--- src/rtl/pcs_rx_pkg.sv ---
// Shared RX PCS definitions: idle block pattern, decoder state indices,
// and the clock-compensation scheduler state encoding.
package pcs_rx_pkg;

  localparam logic [65:0] PCS_IDLE = 66'h2_1e_00_00_00_00_00_00_00;

  // Bit positions of the decoder FSM states in its one-hot state vector
  localparam int RX_INIT = 0;
  localparam int RX_C    = 1;
  localparam int RX_D    = 2;
  localparam int RX_T    = 3;
  localparam int RX_E    = 4;

  typedef enum logic [1:0] {
    S_IDLE   = 2'd0,
    S_ARMED  = 2'd1,
    S_INSERT = 2'd2,
    S_ERROR  = 2'd3
  } sched_state_t;

endpackage

--- src/rtl/comp_deficit_counter.sv ---
// Saturating up/down counter of deleted AM blocks still owed as idle insertions.
// An increment at the ceiling (without a matching decrement) holds the count
// and raises o_overflow for that cycle.
module comp_deficit_counter #(
  parameter int MAX_COUNT = 40,
  parameter int NB_COUNT  = 6
) (
  input  logic                i_clock,
  input  logic                i_clear,
  input  logic                i_valid,
  input  logic                i_inc,
  input  logic                i_dec,
  output logic [NB_COUNT-1:0] o_count,
  output logic [NB_COUNT-1:0] o_count_next,
  output logic                o_overflow
);

  localparam logic [NB_COUNT-1:0] MAX_W = NB_COUNT'(MAX_COUNT);

  logic [NB_COUNT-1:0] count_q;
  logic [NB_COUNT-1:0] count_d;

  // Next count: simultaneous inc/dec cancel, never wrap in either direction
  always_comb begin
    count_d    = count_q;
    o_overflow = 1'b0;
    if (i_valid) begin
      if (i_inc && !i_dec) begin
        if (count_q == MAX_W) o_overflow = 1'b1;
        else                  count_d    = count_q + NB_COUNT'(1);
      end else if (i_dec && !i_inc && (count_q != '0)) begin
        count_d = count_q - NB_COUNT'(1);
      end
    end
  end

  // Count register with synchronous clear
  always_ff @(posedge i_clock) begin
    if (i_clear) count_q <= '0;
    else         count_q <= count_d;
  end

  assign o_count      = count_q;
  assign o_count_next = count_d;

endmodule

--- src/rtl/am_idle_comp_scheduler.sv ---
// RX clock-compensation scheduler: re-inserts one PCS idle per deleted AM
// block while the decoder sits in RX_C and the FIFO head is idle, so the
// decoder never sees an illegal sequence. Drives FIFO pop and idle-mux select.
module am_idle_comp_scheduler
  import pcs_rx_pkg::*;
#(
  parameter int N_LANES           = 20,
  parameter int N_FSM_DECO_STATES = 4,
  parameter int RX_C_IDX          = RX_C,
  parameter int MAX_DEFICIT       = 2 * N_LANES,
  parameter int NB_DEFICIT        = $clog2(MAX_DEFICIT + 1),
  parameter int MAX_BURST         = N_LANES,
  parameter int NB_BURST          = $clog2(MAX_BURST + 1)
) (
  input  logic                         i_clock,
  input  logic                         i_reset,
  input  logic                         i_enable,
  input  logic                         i_valid,
  input  logic                         i_am_deleted,
  input  logic [N_FSM_DECO_STATES-1:0] i_rx_fsm_state,
  input  logic                         i_head_is_idle,
  input  logic                         i_fifo_empty,
  output logic                         o_insert_idle,
  output logic                         o_fifo_read_enb,
  output logic [NB_DEFICIT-1:0]        o_deficit,
  output logic [1:0]                   o_state,
  output logic                         o_overflow_err,
  output logic                         o_underflow_err
);

  localparam logic [NB_BURST-1:0] MAX_BURST_W = NB_BURST'(MAX_BURST);

  sched_state_t          state_q, state_d;
  logic [NB_BURST-1:0]   burst_q, burst_d;
  logic [NB_DEFICIT-1:0] deficit_q, deficit_next;
  logic                  overflow_q, underflow_q;
  logic                  clear, rx_c, overflow, underflow_set;
  logic                  unused_rx_state;

  // Disabling the block behaves exactly like reset
  assign clear = i_reset | ~i_enable;
  assign rx_c  = i_rx_fsm_state[RX_C_IDX];
  // Only the RX_C bit matters here; the rest of the one-hot vector is ignored
  assign unused_rx_state = ^i_rx_fsm_state;

  comp_deficit_counter #(
    .MAX_COUNT (MAX_DEFICIT),
    .NB_COUNT  (NB_DEFICIT)
  ) u_deficit (
    .i_clock      (i_clock),
    .i_clear      (clear),
    .i_valid      (i_valid & i_enable),
    .i_inc        (i_am_deleted),
    .i_dec        (o_insert_idle),
    .o_count      (deficit_q),
    .o_count_next (deficit_next),
    .o_overflow   (overflow)
  );

  // Zero-latency mux select and FIFO pop from registered state and live inputs
  always_comb begin
    o_insert_idle = 1'b0;
    if (i_enable && i_valid && (deficit_q != '0) && rx_c) begin
      o_insert_idle = ((state_q == S_ARMED) && i_head_is_idle) ||
                      ((state_q == S_INSERT) && (burst_q < MAX_BURST_W));
    end
    o_fifo_read_enb = i_enable & i_valid & ~o_insert_idle & ~i_fifo_empty &
                      (state_q != S_ERROR);
    underflow_set   = i_enable & i_valid & ~o_insert_idle & i_fifo_empty;
  end

  // Next-state and burst-length logic, advancing only on valid cycles
  always_comb begin
    state_d = state_q;
    burst_d = burst_q;
    if (i_valid) begin
      if (overflow) begin
        state_d = S_ERROR;
        burst_d = '0;
      end else begin
        case (state_q)
          S_IDLE: begin
            if (i_am_deleted) state_d = S_ARMED;
          end
          S_ARMED: begin
            if (o_insert_idle) begin
              state_d = S_INSERT;
              burst_d = NB_BURST'(1);
            end else if (deficit_next == '0) begin
              state_d = S_IDLE;
            end
          end
          S_INSERT: begin
            // Leaving a burst keeps any remaining deficit for the next idle head
            if (!rx_c || (burst_q == MAX_BURST_W) || (deficit_next == '0)) begin
              burst_d = '0;
              state_d = (deficit_next == '0) ? S_IDLE : S_ARMED;
            end else if (o_insert_idle) begin
              burst_d = burst_q + NB_BURST'(1);
            end
          end
          default: ;
        endcase
      end
    end
  end

  // State, burst and sticky error registers
  always_ff @(posedge i_clock) begin
    if (clear) begin
      state_q     <= S_IDLE;
      burst_q     <= '0;
      overflow_q  <= 1'b0;
      underflow_q <= 1'b0;
    end else begin
      state_q <= state_d;
      burst_q <= burst_d;
      if (overflow)      overflow_q  <= 1'b1;
      if (underflow_set) underflow_q <= 1'b1;
    end
  end

  assign o_deficit       = deficit_q;
  assign o_state         = state_q;
  assign o_overflow_err  = overflow_q;
  assign o_underflow_err = underflow_q;

endmodule

--- config.mk ---
export PLATFORM = ihp-sg13g2
export DESIGN_NAME = am_idle_comp_scheduler
export DESIGN_NICKNAME = d
export VERILOG_FILES = /design/src/rtl/pcs_rx_pkg.sv /design/src/rtl/comp_deficit_counter.sv /design/src/rtl/am_idle_comp_scheduler.sv
export SDC_FILE = /design/constraint.sdc
export NUM_CORES = 1
export LEC_CHECK = 0
export BUFFER_PORTS_ARGS = -buffer_cell sg13g2_buf_2
export CORE_MARGIN = 24
export CORE_UTILIZATION = 30
export CTS_CLUSTER_SIZE = 8
export DETAILED_ROUTE_END_ITERATION = 10
export SYNTH_ARGS = -nofsm -noshare
export SYNTH_HDL_FRONTEND = slang
export SYNTH_SLANG_ARGS = --single-unit
--- constraint.sdc ---
create_clock -name i_clock -period 2.5 [get_ports i_clock]
set_input_delay 0.25 -clock i_clock [delete_from_list [all_inputs] [get_ports i_clock]]
set_output_delay 0.25 -clock i_clock [all_outputs]
set_load 0.02 [all_outputs]
Word-level counts from Yosys, hierarchy flattened
Cells that the tools add are included.

Input bits: 11. Register bits after elaboration: 15. Output and inout bits: 12. Logic and storage cells: 69.

$lt $le $gt $ge: 1. Reduce and logical (&&, ||, !) cells: 21. Eq/ne operators: 10. Muxes and demuxes: 20. Add/subtract/negate cells: 3. Bitwise operators: 9.

Operators with widths (count): 6-bit 2-to-1 mux (4); 5-bit 2-to-1 mux (4); 2-bit 2-to-1 mux (5); 5-bit one-hot mux with 2 select lines (1); 1-bit logical AND (8); 4-bit by 2-bit != test with 1-bit output, second input constant (2); 6-bit by 1-bit adder with 6-bit output, second input constant (1); 6-bit == test, second input constant (1); 6-bit logical NOT (1); 3-bit by 2-bit != test with 1-bit output, second input constant (2); 2-bit one-hot mux with 3 select lines (1); 6-bit nonzero test (1); 6-bit by 1-bit subtractor with 6-bit output, second input constant (1); 5-bit by 1-bit adder with 5-bit output, second input constant (1); 1-bit AND (5); 5-bit == test, second input constant (1); 5-bit < comparator, second input constant (1); 1-bit 2-to-1 mux (5); 5-bit AND reduction (1); 4-bit AND reduction (1); 4-bit nonzero test (1); 1-bit logical NOT (3); 1-bit logical OR (3); 3-bit != test, second input constant (1); other kinds (7) (9).

Longest topological paths before layout
Gate-level depths: netlist (run 1).

Word-level depth: 14. Mapped depth: 11. Depth with buffers taken out: 8.

Hierarchy
From an unflattened synthesis (run 1), not the netlist that was laid out.

Cells, all modules: 195. Area total of the unflattened synthesis: 2463.8 µm².

Modules (own cells, without submodules): am_idle_comp_scheduler (cells an instance 103, instances 1, sequential area each 440.9 µm², area each 1317.2 µm²); comp_deficit_counter (cells an instance 92, instances 1, sequential area each 293.9 µm², area each 1146.6 µm²).

Least setup slack after synthesis (run 1)
No wires, ideal clock.

Path kind: reg2reg. Start: reg u_deficit.count_q[4], in the netlist u_deficit.o_count[4]. End: reg burst_q[0]. Clock period less this slack: 1.525 ns. Data arrival time: 1.403 ns. Library setup time: 0.122 ns. Cell stages (with the launch flop): 11. Path buffers: 2. Setup slack: 0.975 ns. Required time: 2.378 ns. Path through: dfrbpq_1 -> nor3_1 -> a21oi_2 -> nand2b_1 -> buf_4 -> mux2_1 -> xor2_1 -> or4_1 -> buf_4 -> mux2_1 -> o21ai_1.

Longest elaborated chain between the ends: 14. Elaborated cells on any way between the ends: 27. Those cells by class: 2 x add/sub; 3 x eq/ne; 11 x mux; 11 x reduce/logical.

Ends and longest elaborated chain: start: declaration (line comp_deficit_counter.sv:20) `logic [NB_COUNT-1:0] count_q;`; start signal: assignment (line comp_deficit_counter.sv:40) `else count_q <= count_d;`; parallel branches: the longest is 14 deep, another holds 6-bit by 1-bit subtractor with 6-bit output; end signal: assignment (line am_idle_comp_scheduler.sv:117) `burst_q <= burst_d;`; end: declaration (line am_idle_comp_scheduler.sv:34) `logic [NB_BURST-1:0] burst_q, burst_d;`.

Several ways; the timed one is not identified. A chain may end at the register's enable or synchronous reset.

Worst setup path in the final report (run 1)
Start: reg state_q[0], in the netlist o_state[0]. End: reg state_q[0], in the netlist o_state[0].

Longest elaborated chain between the ends: 14. Elaborated cells on any way between the ends: 28. Those cells by class: 5 x eq/ne; 11 x mux; 12 x reduce/logical.

Ends and longest elaborated chain: start: declaration (line am_idle_comp_scheduler.sv:33) `sched_state_t state_q, state_d;`; start signal: assignment (line am_idle_comp_scheduler.sv:116) `state_q <= state_d;`; 2-bit by 1-bit == test with 1-bit output / 2-bit == test (equally long branches) (line am_idle_comp_scheduler.sv:64, am_idle_comp_scheduler.sv:81, am_idle_comp_scheduler.sv:65); 1-bit logical AND (on tied branches) (line am_idle_comp_scheduler.sv:64, am_idle_comp_scheduler.sv:65); 1-bit logical OR (line am_idle_comp_scheduler.sv:64) `o_insert_idle = ((state_q == S_ARMED) && i_head_is_idle) ||`; 1-bit 2-to-1 mux (line am_idle_comp_scheduler.sv:63) `if (i_enable && i_valid && (deficit_q != '0) && rx_c) begin`; 1-bit logical AND (2 in a row) (line comp_deficit_counter.sv:31) `end else if (i_dec && !i_inc && (count_q != '0)) begin`; 6-bit 2-to-1 mux (line comp_deficit_counter.sv:31); 6-bit 2-to-1 mux (line comp_deficit_counter.sv:28) `if (i_inc && !i_dec) begin`; 6-bit 2-to-1 mux (line comp_deficit_counter.sv:27) `if (i_valid) begin`; 6-bit logical NOT (line am_idle_comp_scheduler.sv:89, am_idle_comp_scheduler.sv:95, am_idle_comp_scheduler.sv:97); 1-bit 2-to-1 mux (line am_idle_comp_scheduler.sv:97) `state_d = (deficit_next == '0) ? S_IDLE : S_ARMED;`; 2-bit 2-to-1 mux (line am_idle_comp_scheduler.sv:95) `if (!rx_c || (burst_q == MAX_BURST_W) || (deficit_next == '0)) begin`; 2-bit one-hot mux with 3 select lines (line am_idle_comp_scheduler.sv:81) `case (state_q)`; 2-bit 2-to-1 mux (line am_idle_comp_scheduler.sv:77) `if (overflow) begin`.

Parallel ways exist; a longest one is shown, timed or not. The select of a mux whose other input is x is not followed.

==> results of run 1 <==
-- worst max-delay path: stages (launching register included) --
cell and delay (ps):
dfrbpq_1 240, nor2b_2 190, a22oi_1 200, nand2b_1 170
buf_1 170, a21oi_1 120, a221oi_1 110, or4_1 340
nor2b_1 110, nor3_1 110
-- cells in the final DEF, fill, tap and decap left out, types with 7 or more instances in the layout --
cell,count
buf_2,19
a21oi_1,10
o21ai_1,21
buf_1,9
dfrbpq_1,15
tiehi,15
nor2_1,15
nand4_1,7
nand3b_1,7
nand2_1,12
nand3_1,7
nor3_1,14
inv_1,10
-- layout make-up --
type / count / area [sq um]
clock buffer: 5 / 72.6
fill: 492 / 4620
tie: 15 / 109
clock inverter: 1 / 5.44
multi-input combinational: 137 / 1360
inverter: 9 / 49.0
sequential: 15 / 735
timing repair buffer: 28 / 238
-- power by group through the flow --
stage	logic (mW)	registers (mW)	clock network [mW]
3_5_place_dp	0.0357	0.330	0
4_1_cts	0.0359	0.327	0.142
2_1_floorplan	0.0237	0.331	0
6_report	0.0363	0.327	0.135
3_3_place_gp	0.0359	0.330	0
5_1_grt	0.0402	0.327	0.152
-- stage by stage --
| step | hold WS, ps | setup WS [ps] | cells | total power, mW | util |
|---|---|---|---|---|---|
| after global placement | 277 | 595 | 204 | 0.366 | 0.347 |
| final | 252 | 600 | 210 | 0.498 | 0.358 |
| after detailed placement | 278 | 627 | 204 | 0.366 | 0.347 |
| after floorplan | 313 | 975 | 185 | 0.355 | - |
| after global routing | 249 | 376 | 210 | 0.519 | 0.358 |
| after CTS | 245 | 589 | 210 | 0.505 | 0.358 |
-- how the worst min path moves through the flow --
stage	endpoint	cells past startpoint	slack, ps	startpoint
floorplan	burst_q[2]	2	310	burst_q[2]
global placement	o_underflow_err	2	280	o_underflow_err
detailed placement	o_underflow_err	2	280	o_underflow_err
CTS	o_underflow_err	3	240	i_fifo_empty
global route	o_underflow_err	3	250	i_fifo_empty
finish	o_underflow_err	3	250	i_fifo_empty
-- routing by layer --
metal	routed length, um	up-vias
Metal5	0	-
Metal1	-	689
Metal2	2370	568
Metal4	106	0
Metal3	2280	19
-- cell families (layout without fill, tap and decap cells) --
logic type	after synthesis	count (layout)	share of synthesized area
muxes	3	3	0.0243
AOI/OAI and AO/OA	38	38	0.166
DFF	15	15	0.328
other	1	15	0.00324
and+or+nand+nor	92	92	0.391
xor gates and xnor gates	4	4	0.0259
buffers and inverters	18	43	0.0623
-- flip-flops by register name, indices dropped and copies added (netlist names) --
| name | cells |
|---|---|
| u_deficit.o_count | 6 |
| burst_q | 5 |
| o_state | 2 |
| o_overflow_err | 1 |
| o_underflow_err | 1 |
==> results.yml, run 1 <==
run_status:
  status: "finished, final reports clean"
cts:
  numCtsBuffers: 5
  numClockSinks: 15
  post-cts-setup-buffers: 0
  ctsHoldBuffers: 0
  cts_max_path_buffers: 2
  cts-root-buf: "buf_4"
  ctsResizeCount: 0
  cts_tree: "done"
  cts.clk_slew.worst_paths_ps: 40
  clk_latency_ps: 190
  htreeDepth: 2
power:
  power_density_nw_per_um2: 194
  p_leak_nw: 292
  swShare: 0.170
  pwr-share-seq: 0.656
  clkPwrFrac: 0.271
  peakVddDrop_mv: 1.87
  p_comb_frac: 0.073
  p_int_mw: 0.413
  switchingPower_mw: 0.0849
global_route:
  use_metal4: 0.000259
  antenna_found_initial: 0
  grt-ovfl-total: 0
  grt_max_degree: 9
  grt_use_metal3: 0.0650
  grt_use_metal2: 0.0874
  grt_pass1_vias: 1273
  grt_usage: 0.0376
  grt_first_pass_wirelength_um: 7500
  grt-busiest-layer: "Metal2"
timing:
  fmax_ghz: 0.526
  setup_violations: 0
  maxSlewViolCount: 0
  hold_viol_final: 0
  tns_ps: 0
  period_share: 0.760
  tightest_slew_ps: 281
  min_period_ps: 1900
  fanout_violations: 0
  clock_skew_ps: 4.76
  slew_headroom: 0.888
  rsz0062_at_grt: "no"
final_layout:
  stdcell_area_sq_um: 2570
  nNetsFinal: 222
  drive_gt1_frac: 0.138
  diodes: 0
  area_growth_pct: 14.6
setup_path:
  setup.worst_path.start: "o_state[0]"
  crit_type: "reg -> reg"
  r2r_start: "o_state[0]"
  cp.required_ps: 2550
  crit_path_start_kind: "flip-flop"
  timing.rr.end: "o_state[0]"
  worstSetupEndpointType: "flip-flop"
  cp.arrival_ps: 1950
  reg2reg_depth: 9
  rrSetupSlack_ps: 600
  endpoint: "o_state[0]"
  path_max_fanout: 8
synth:
  yosys_register_bits: 15
  avgSynthCellArea_sq_um: 13.1
  ys_types: 30
  yosysWarnings: 1
  yosysMostFrequentCell: "o21ai_1"
  synth_area_sq_um: 2240
  synth_top_area_share: 0.328
  yosys.area.top_type: "dfrbpq_1"
  seq_area_frac_synth: 0.328
  ys_top_cells_by_count: "o21ai_1 (21), dfrbpq_1 (15), nor2_1 (15)"
  synth_area_leaders: "dfrbpq_1 (33%), o21ai_1 (8.5%), nor3_1 (5.7%), nor2_1 (4.9%), a21oi_1 (4.0%)"
  synth_top_flop_cell: "dfrbpq_1"
  synthCells: 171
floorplan:
  core_area_sq_um: 7190
  pin_count: 23
  die_h_um: 134
  rows: 22
  start_util: 0.312
  dieArea_sq_um: 18100
  n_tap_cell: 0
  chipWidth_um: 134
place:
  io_buffers: 19
  detailed_place.area_sq_um: 2490
  dpl.hpwl_um: 3800
  routabilityCongestion: 0.488
detailed_routing:
  drc: 0
  final_antenna_net_count: 0
  route.vias.total: 1276
  drt-initial-drc-count: 79
  wl_per_cell_um: 22.7
  drt-pass1-iter-count: 4
  viasPerCell: 6.08
  finalWirelength_um: 4760
hold_path:
  hp-class: "in -> reg"
run:
  maxCapViolCount: 0
Note: power is estimated with default switching activity, not from simulation.
==> run 2, diff against run 1 <==
--- a/config.mk
+++ b/config.mk
@@ -5,6 +5,7 @@
 export SDC_FILE = /design/constraint.sdc
 export NUM_CORES = 1
 export LEC_CHECK = 0
+export ABC_AREA = 1
 export BUFFER_PORTS_ARGS = -buffer_cell sg13g2_buf_2
 export CORE_MARGIN = 24
 export CORE_UTILIZATION = 30
==> constraint.sdc (replaced) <==
create_clock -name i_clock -period 1.9 [get_ports i_clock]
set_input_delay 0.19 -clock i_clock [delete_from_list [all_inputs] [get_ports i_clock]]
set_output_delay 0.19 -clock i_clock [all_outputs]
set_load 0.02 [all_outputs]
==> results.yml, run 2 <==
final_layout:
  diodes: 0
  final_cell_mix: "nand2_1 (33), nor2_1 (24), buf_2 (20)"
  nFillCells: 451
  nNetsFinal: 244
  final_common_cell: "nand2_1"
  stdcell_area_sq_um: 2630
  drive_gt1_frac: 0.284
  area_growth_pct: 23.1
  largest_reg_flops: 6
floorplan:
  rows: 21
  dieArea_sq_um: 17500
  core_area_sq_um: 6670
  pin_count: 23
  die_h_um: 132
  chipWidth_um: 132
  start_util: 0.321
  n_tap_cell: 0
run_status:
  status: "finished, final reports clean"
place:
  detailed_place.area_sq_um: 2440
  routabilityCongestion: 0.498
  dpl.hpwl_um: 3250
  io_buffers: 19
setup_path:
  timing.rr.end: "burst_q[0]"
  crit_type: "reg -> reg"
  crit_path_start_kind: "flip-flop"
  reg2reg_depth: 18
  worstSetupEndpointType: "flip-flop"
  cp.required_ps: 1970
  r2r_start: "o_state[1]"
  rrSetupSlack_ps: 170
  path_max_fanout: 8
  cp.arrival_ps: 1800
timing:
  slew_headroom: 0.909
  holdWs_ps: 195
  maxSlewViolCount: 0
  clock_skew_ps: 4.40
  min_period_ps: 1730
  setup_violations: 0
  hold_viol_final: 0
  period_share: 0.911
  fanout_violations: 0
  fmax_ghz: 0.578
  tightest_slew_ps: 227
synth:
  yosysMostFrequentCell: "nand2_1"
  yosysWarnings: 1
  avgSynthCellArea_sq_um: 12.1
  synth_area_sq_um: 2140
  yosys_register_bits: 15
  synthCells: 177
  ys_top_cells_by_count: "nand2_1 (37), nor2_1 (25), inv_1 (16)"
  ys_types: 23
  seq_area_frac_synth: 0.344
  synth_top_flop_cell: "dfrbpq_1"
  yosys.area.top_type: "dfrbpq_1"
  synth_area_leaders: "dfrbpq_1 (34%), nand2_1 (13%), nor2_1 (8.5%), nand2_2 (7.1%), nand3_1 (5.5%)"
  synth_top_area_share: 0.344
cts:
  clk_latency_ps: 180
  cts.clk_slew.worst_paths_ps: 40
  htreeDepth: 2
  cts_max_path_buffers: 2
  numClockSinks: 15
  cts_tree: "done"
  numCtsBuffers: 5
  ctsHoldBuffers: 0
  cts-root-buf: "buf_4"
global_route:
  grt_usage: 0.0329
  grt-ovfl-total: 0
  antenna_found_initial: 0
  grt_first_pass_wirelength_um: 6440
  grt_max_degree: 9
  grt_pass1_vias: 1186
detailed_routing:
  wl_per_cell_um: 17.7
  viasPerCell: 5.17
  final_antenna_net_count: 0
  finalWirelength_um: 4100
  drt-initial-drc-count: 42
  route.vias.total: 1200
  drt-pass1-iter-count: 4
  drc: 0
power:
  power_density_nw_per_um2: 257
  p_leak_nw: 259
  p_comb_frac: 0.094
  peakVddDrop_mv: 1.59
  clkPwrFrac: 0.260
  switchingPower_mw: 0.120
  pwr-share-seq: 0.645
  p_int_mw: 0.555
  swShare: 0.178
hold_path:
  hp-class: "in -> reg"
  hold_end: "o_underflow_err"
  hold_start: "i_fifo_empty"
  hold-path-cell-count: 3
run:
  maxCapViolCount: 0
[run 2: cell count changes after synthesis, sizes merged, moves of 4 or more]
cell	delta
nand3	+6
nor4	-4
nor3	-9
buf	-8
xnor2	+4
nor2	+15
inv	+12
o21ai	-18
nand2	+39
nand3b	-7
[run 2: final cells by class]
type	instances	area, sq um	area share
Clock buffer	5	72.6	0.0276
Sequential cell	15	742	0.282
Timing Repair Buffer	36	312	0.119
Multi-Input combinational cell	139	1270	0.482
Tie cell	15	109	0.0414
Inverter	21	123	0.0469
Clock inverter	1	5.44	0.00207
[run 2: what timing repair did]
item                                    4_1_cts  5_1_grt
endpoints found under the setup margin        0        7
setup buffers                                 0       10
gates resized for setup                       0       11
[run 2: kinds of logic (layout without fill, tap and decap cells)]
family	after synthesis	after routing	share of synthesized area
and+or+nand+nor	119	119	0.487
AOI/OAI and AO/OA	15	15	0.0636
DFF	15	15	0.344
other	1	15	0.00339
xor gates and xnor gates	5	5	0.0339
buffers and inverters	22	63	0.0687
[run 2: worst max-delay path by stage]
stage | startpoint | to | slack (ps) | cells after the start
after detailed placement | o_state[1] | burst_q[0] | 80 | 17
final | o_state[1] | burst_q[0] | 170 | 18
after floorplan | o_state[0] | burst_q[3] | 310 | 18
after CTS | o_state[1] | burst_q[0] | 70 | 17
after global placement | o_state[1] | burst_q[0] | 90 | 17
after global routing | u_deficit.o_count[1] | burst_q[1] | -30 | 19
[run 2: layer usage]
metal	track usage	part of all wire	wire, um
Metal4	0	0.012	50
Metal5	0	0	0
Metal2	0.0766	0.52	2140
Metal3	0.0572	0.47	1910
[run 2: power groups by stage]
stage | sequential (mW) | combinational, mW | clock (mW)
global route | 0.436 | 0.0716 | 0.196
global placement | 0.440 | 0.0612 | 0
finish | 0.436 | 0.0638 | 0.176
CTS | 0.435 | 0.0618 | 0.182
floorplan | 0.441 | 0.0402 | 0
detailed placement | 0.440 | 0.0617 | 0
[run 2: through the flow]
step	setup WS [ps]	util	setup TNS, ps	total power [mW]	std cells
detailed placement	77.2	0.366	0	0.502	216
CTS	71.3	0.378	0	0.679	222
global placement	92.2	0.366	0	0.501	216
global route	-34.8	0.395	-163	0.704	232
floorplan	315	-	0	0.481	191
finish	170	0.395	0	0.676	232
[run 2: critical path, stage by stage (launching register included)]
cell and delay [ps]:
dfrbpq_2 210, inv_2 50, nor2_2 80, nand3_1 80
nand2_1 70, nor2b_2 190, buf_2 130, nor2_2 60
nand4_1 50, nand2_1 50, nand2_1 60, nand2_2 60
nor2_2 70, nand2_2 80, nand3_1 70, nand2_2 60
buf_4 100, nor3_1 110, nor2_1 50
==> run 3, diff against run 2 <==
--- a/config.mk
+++ b/config.mk
@@ -13,4 +13,5 @@
 export DETAILED_ROUTE_END_ITERATION = 10
 export SYNTH_ARGS = -nofsm -noshare
 export SYNTH_HDL_FRONTEND = slang
+export SYNTH_HIERARCHICAL = 1
 export SYNTH_SLANG_ARGS = --single-unit
==> results.yml, run 3 <==
setup_path:
  crit_slowest_cell: "dfrbpq_1"
  worstSetupEndpointType: "flip-flop"
  cp.required_ps: 1960
  critPathTopFamily: "simple AND/OR/NAND/NOR gates"
  crit_type: "reg -> reg"
  critPathMaxStageDelay_ps: 210
  cp.arrival_ps: 1900
  worstPathCellList: "nand2_1 -> nand3_1 -> nand2_1 -> nand2_2 -> inv_4 -> nor2_2 -> inv_4 -> nor3_2 -> nand3_1 -> nand2_1 -> nor2_1 -> a21oi_2 -> inv_1 -> nor2_1 -> nand3_1 -> nor2b_2 -> nor2b_2 -> buf_2 -> nor3_2 -> nor2_2 -> nor2_1"
  path_max_fanout: 7
  crit_buf_inv: 4
  crit_path_start_kind: "flip-flop"
timing:
  rsz0062_at_grt: "yes"
  slew_headroom: 0.925
  tightest_slew_ps: 188
  period_share: 0.965
  clock_skew_ps: 6.59
  min_period_ps: 1830
  setup_violations: 0
  maxSlewViolCount: 0
  fmax_ghz: 0.545
  holdWs_ps: 204
  fanout_violations: 0
  tns_ps: 0
  hold_viol_final: 0
synth:
  synth_area_leaders: "dfrbpq_1 (33%), nand2_1 (12%), nor2_1 (9.5%), nand3_1 (7.4%), a21oi_1 (6.1%)"
  yosys.area.top_type: "dfrbpq_1"
  yosys_register_bits: 15
  synth_area_sq_um: 2220
  ys_top_cells_by_count: "nand2_1 (38), nor2_1 (29), inv_1 (20)"
  synthCells: 192
  seq_area_frac_synth: 0.331
  avgSynthCellArea_sq_um: 11.5
  yosysMostFrequentCell: "nand2_1"
  synth_top_area_share: 0.331
  yosysWarnings: 4
  ys_types: 23
  synth_top_flop_cell: "dfrbpq_1"
final_layout:
  stdcell_count: 265
  diodes: 0
  largest_reg_flops: 6
  drive_gt1_frac: 0.279
  area_growth_pct: 30.9
  final_common_cell: "nand2_1"
  utilization: 0.406
  stdcell_area_sq_um: 2900
  nFillCells: 481
  nNetsFinal: 277
  final_cell_mix: "nand2_1 (34), buf_1 (31), nor2_1 (24)"
global_route:
  grt-ovfl-total: 0
  grt_usage: 0.0357
  grt_max_degree: 9
  grt_pass1_vias: 1303
  antenna_found_initial: 0
  grt_first_pass_wirelength_um: 7280
place:
  detailed_place.area_sq_um: 2650
  io_buffers: 19
  routabilityCongestion: 0.488
  dpl.hpwl_um: 3530
  placed_cells: 247
floorplan:
  die_h_um: 134
  core_area_sq_um: 7150
  pin_count: 23
  rows: 22
  chipWidth_um: 134
  dieArea_sq_um: 17900
  n_tap_cell: 0
  start_util: 0.310
power:
  p_leak_nw: 272
  peakVddDrop_mv: 3.50
  power_density_nw_per_um2: 242
cts:
  htreeDepth: 2
  cts.clk_slew.worst_paths_ps: 40
  numCtsBuffers: 5
  cts_max_path_buffers: 2
  cts_tree: "done"
  cts-root-buf: "buf_4"
  clk_latency_ps: 180
  numClockSinks: 15
  ctsHoldBuffers: 0
detailed_routing:
  finalWirelength_um: 4640
  drt-initial-drc-count: 57
  wl_metal2_um: 2560
  final_antenna_net_count: 0
  drc: 0
  route.metal3.wl_um: 1950
  route.vias.total: 1356
  top_layer: "Metal4"
  wl_per_cell_um: 17.5
  route.metal4.wl_um: 125
  viasPerCell: 5.12
  drt-pass1-iter-count: 4
run:
  maxCapViolCount: 0
hold_path:
  hp-class: "in -> reg"
run_status:
  status: "finished, final reports clean"
## run 3: changes by cell type after synthesis, moves of 3 or more
cell,previous run,this run
nor2b_1,2,7
xnor2_1,4,0
nand4_1,4,1
inv_1,16,20
nand2_2,14,11
nand3_1,13,18
nor2_1,25,29
a21oi_1,12,15
## run 3: cell type report
cell class	count	area, sq um	area share
Clock inverter	1	5.44	0.00188
Tie cell	15	109	0.0375
Timing Repair Buffer	54	434	0.149
Inverter	25	158	0.0544
Multi-Input combinational cell	150	1390	0.478
Sequential cell	15	737	0.254
Clock buffer	5	72.6	0.0250
## run 3: worst register-to-register path, stage by stage (launching register included)
cell and delay (ps):
dfrbpq_1 210, nand2_1 80, nand3_1 60, nand2_1 70, nand2_2 50, inv_4 30
nor2_2 80, inv_4 60, nor3_2 70, nand3_1 120, nand2_1 60, nor2_1 50
a21oi_2 70, inv_1 40, nor2_1 60, nand3_1 100, nor2b_2 130, nor2b_2 110
buf_2 90, nor3_2 80, nor2_2 40, nor2_1 50
## run 3: metal layers
layer	track usage	vias up
Metal5	0	-
Metal4	0	0
Metal2	0.0920	583
Metal1	-	750
Metal3	0.0550	23
## run 3: repair_timing
| action | CTS | global route |
|---|---|---|
| pin swaps | 0 | 21 |
| setup buffers | 2 | 11 |
| endpoints found under the hold margin | 0 | 0 |
| endpoints found under the setup margin | 1 | 7 |
| gates resized for setup | 0 | 22 |
| cloned | 0 | 0 |
## run 3: cell families after synthesis
logic type | share of synthesized area
AND/OR/NAND/NOR | 0.496
AO/OA/AOI/OAI | 0.0908
XOR/XNOR | 0.00655
buffers and inverters | 0.0687
flip-flops | 0.331
other | 0.00655
## run 3: final timing paths
| kind | from | to | slack [ps] | cells after the start |
|---|---|---|---|---|
| setup / recovery | burst_q[4] | burst_q[2] | 70 | 21 |
| hold / removal | i_fifo_empty | o_underflow_err | 200 | 3 |
| setup reg to reg | burst_q[4] | burst_q[2] | 70 | 21 |
| hold reg to reg | o_underflow_err | o_underflow_err | 290 | 2 |
## run 3: through the flow
step | setup WS (ps) | power (mW)
6_report | 66.3 | 0.702
2_1_floorplan | 24.7 | 0.492
3_3_place_gp | -10.8 | 0.517
3_5_place_dp | -17.9 | 0.518
4_1_cts | 10.3 | 0.696
5_1_grt | -127 | 0.727
## run 3: power by group
part	switching [mW]	total (mW)	internal (mW)
clock	0.0801	0.178	0.0980
sequential	0.00207	0.435	0.433
combinational	0.0532	0.0887	0.0355
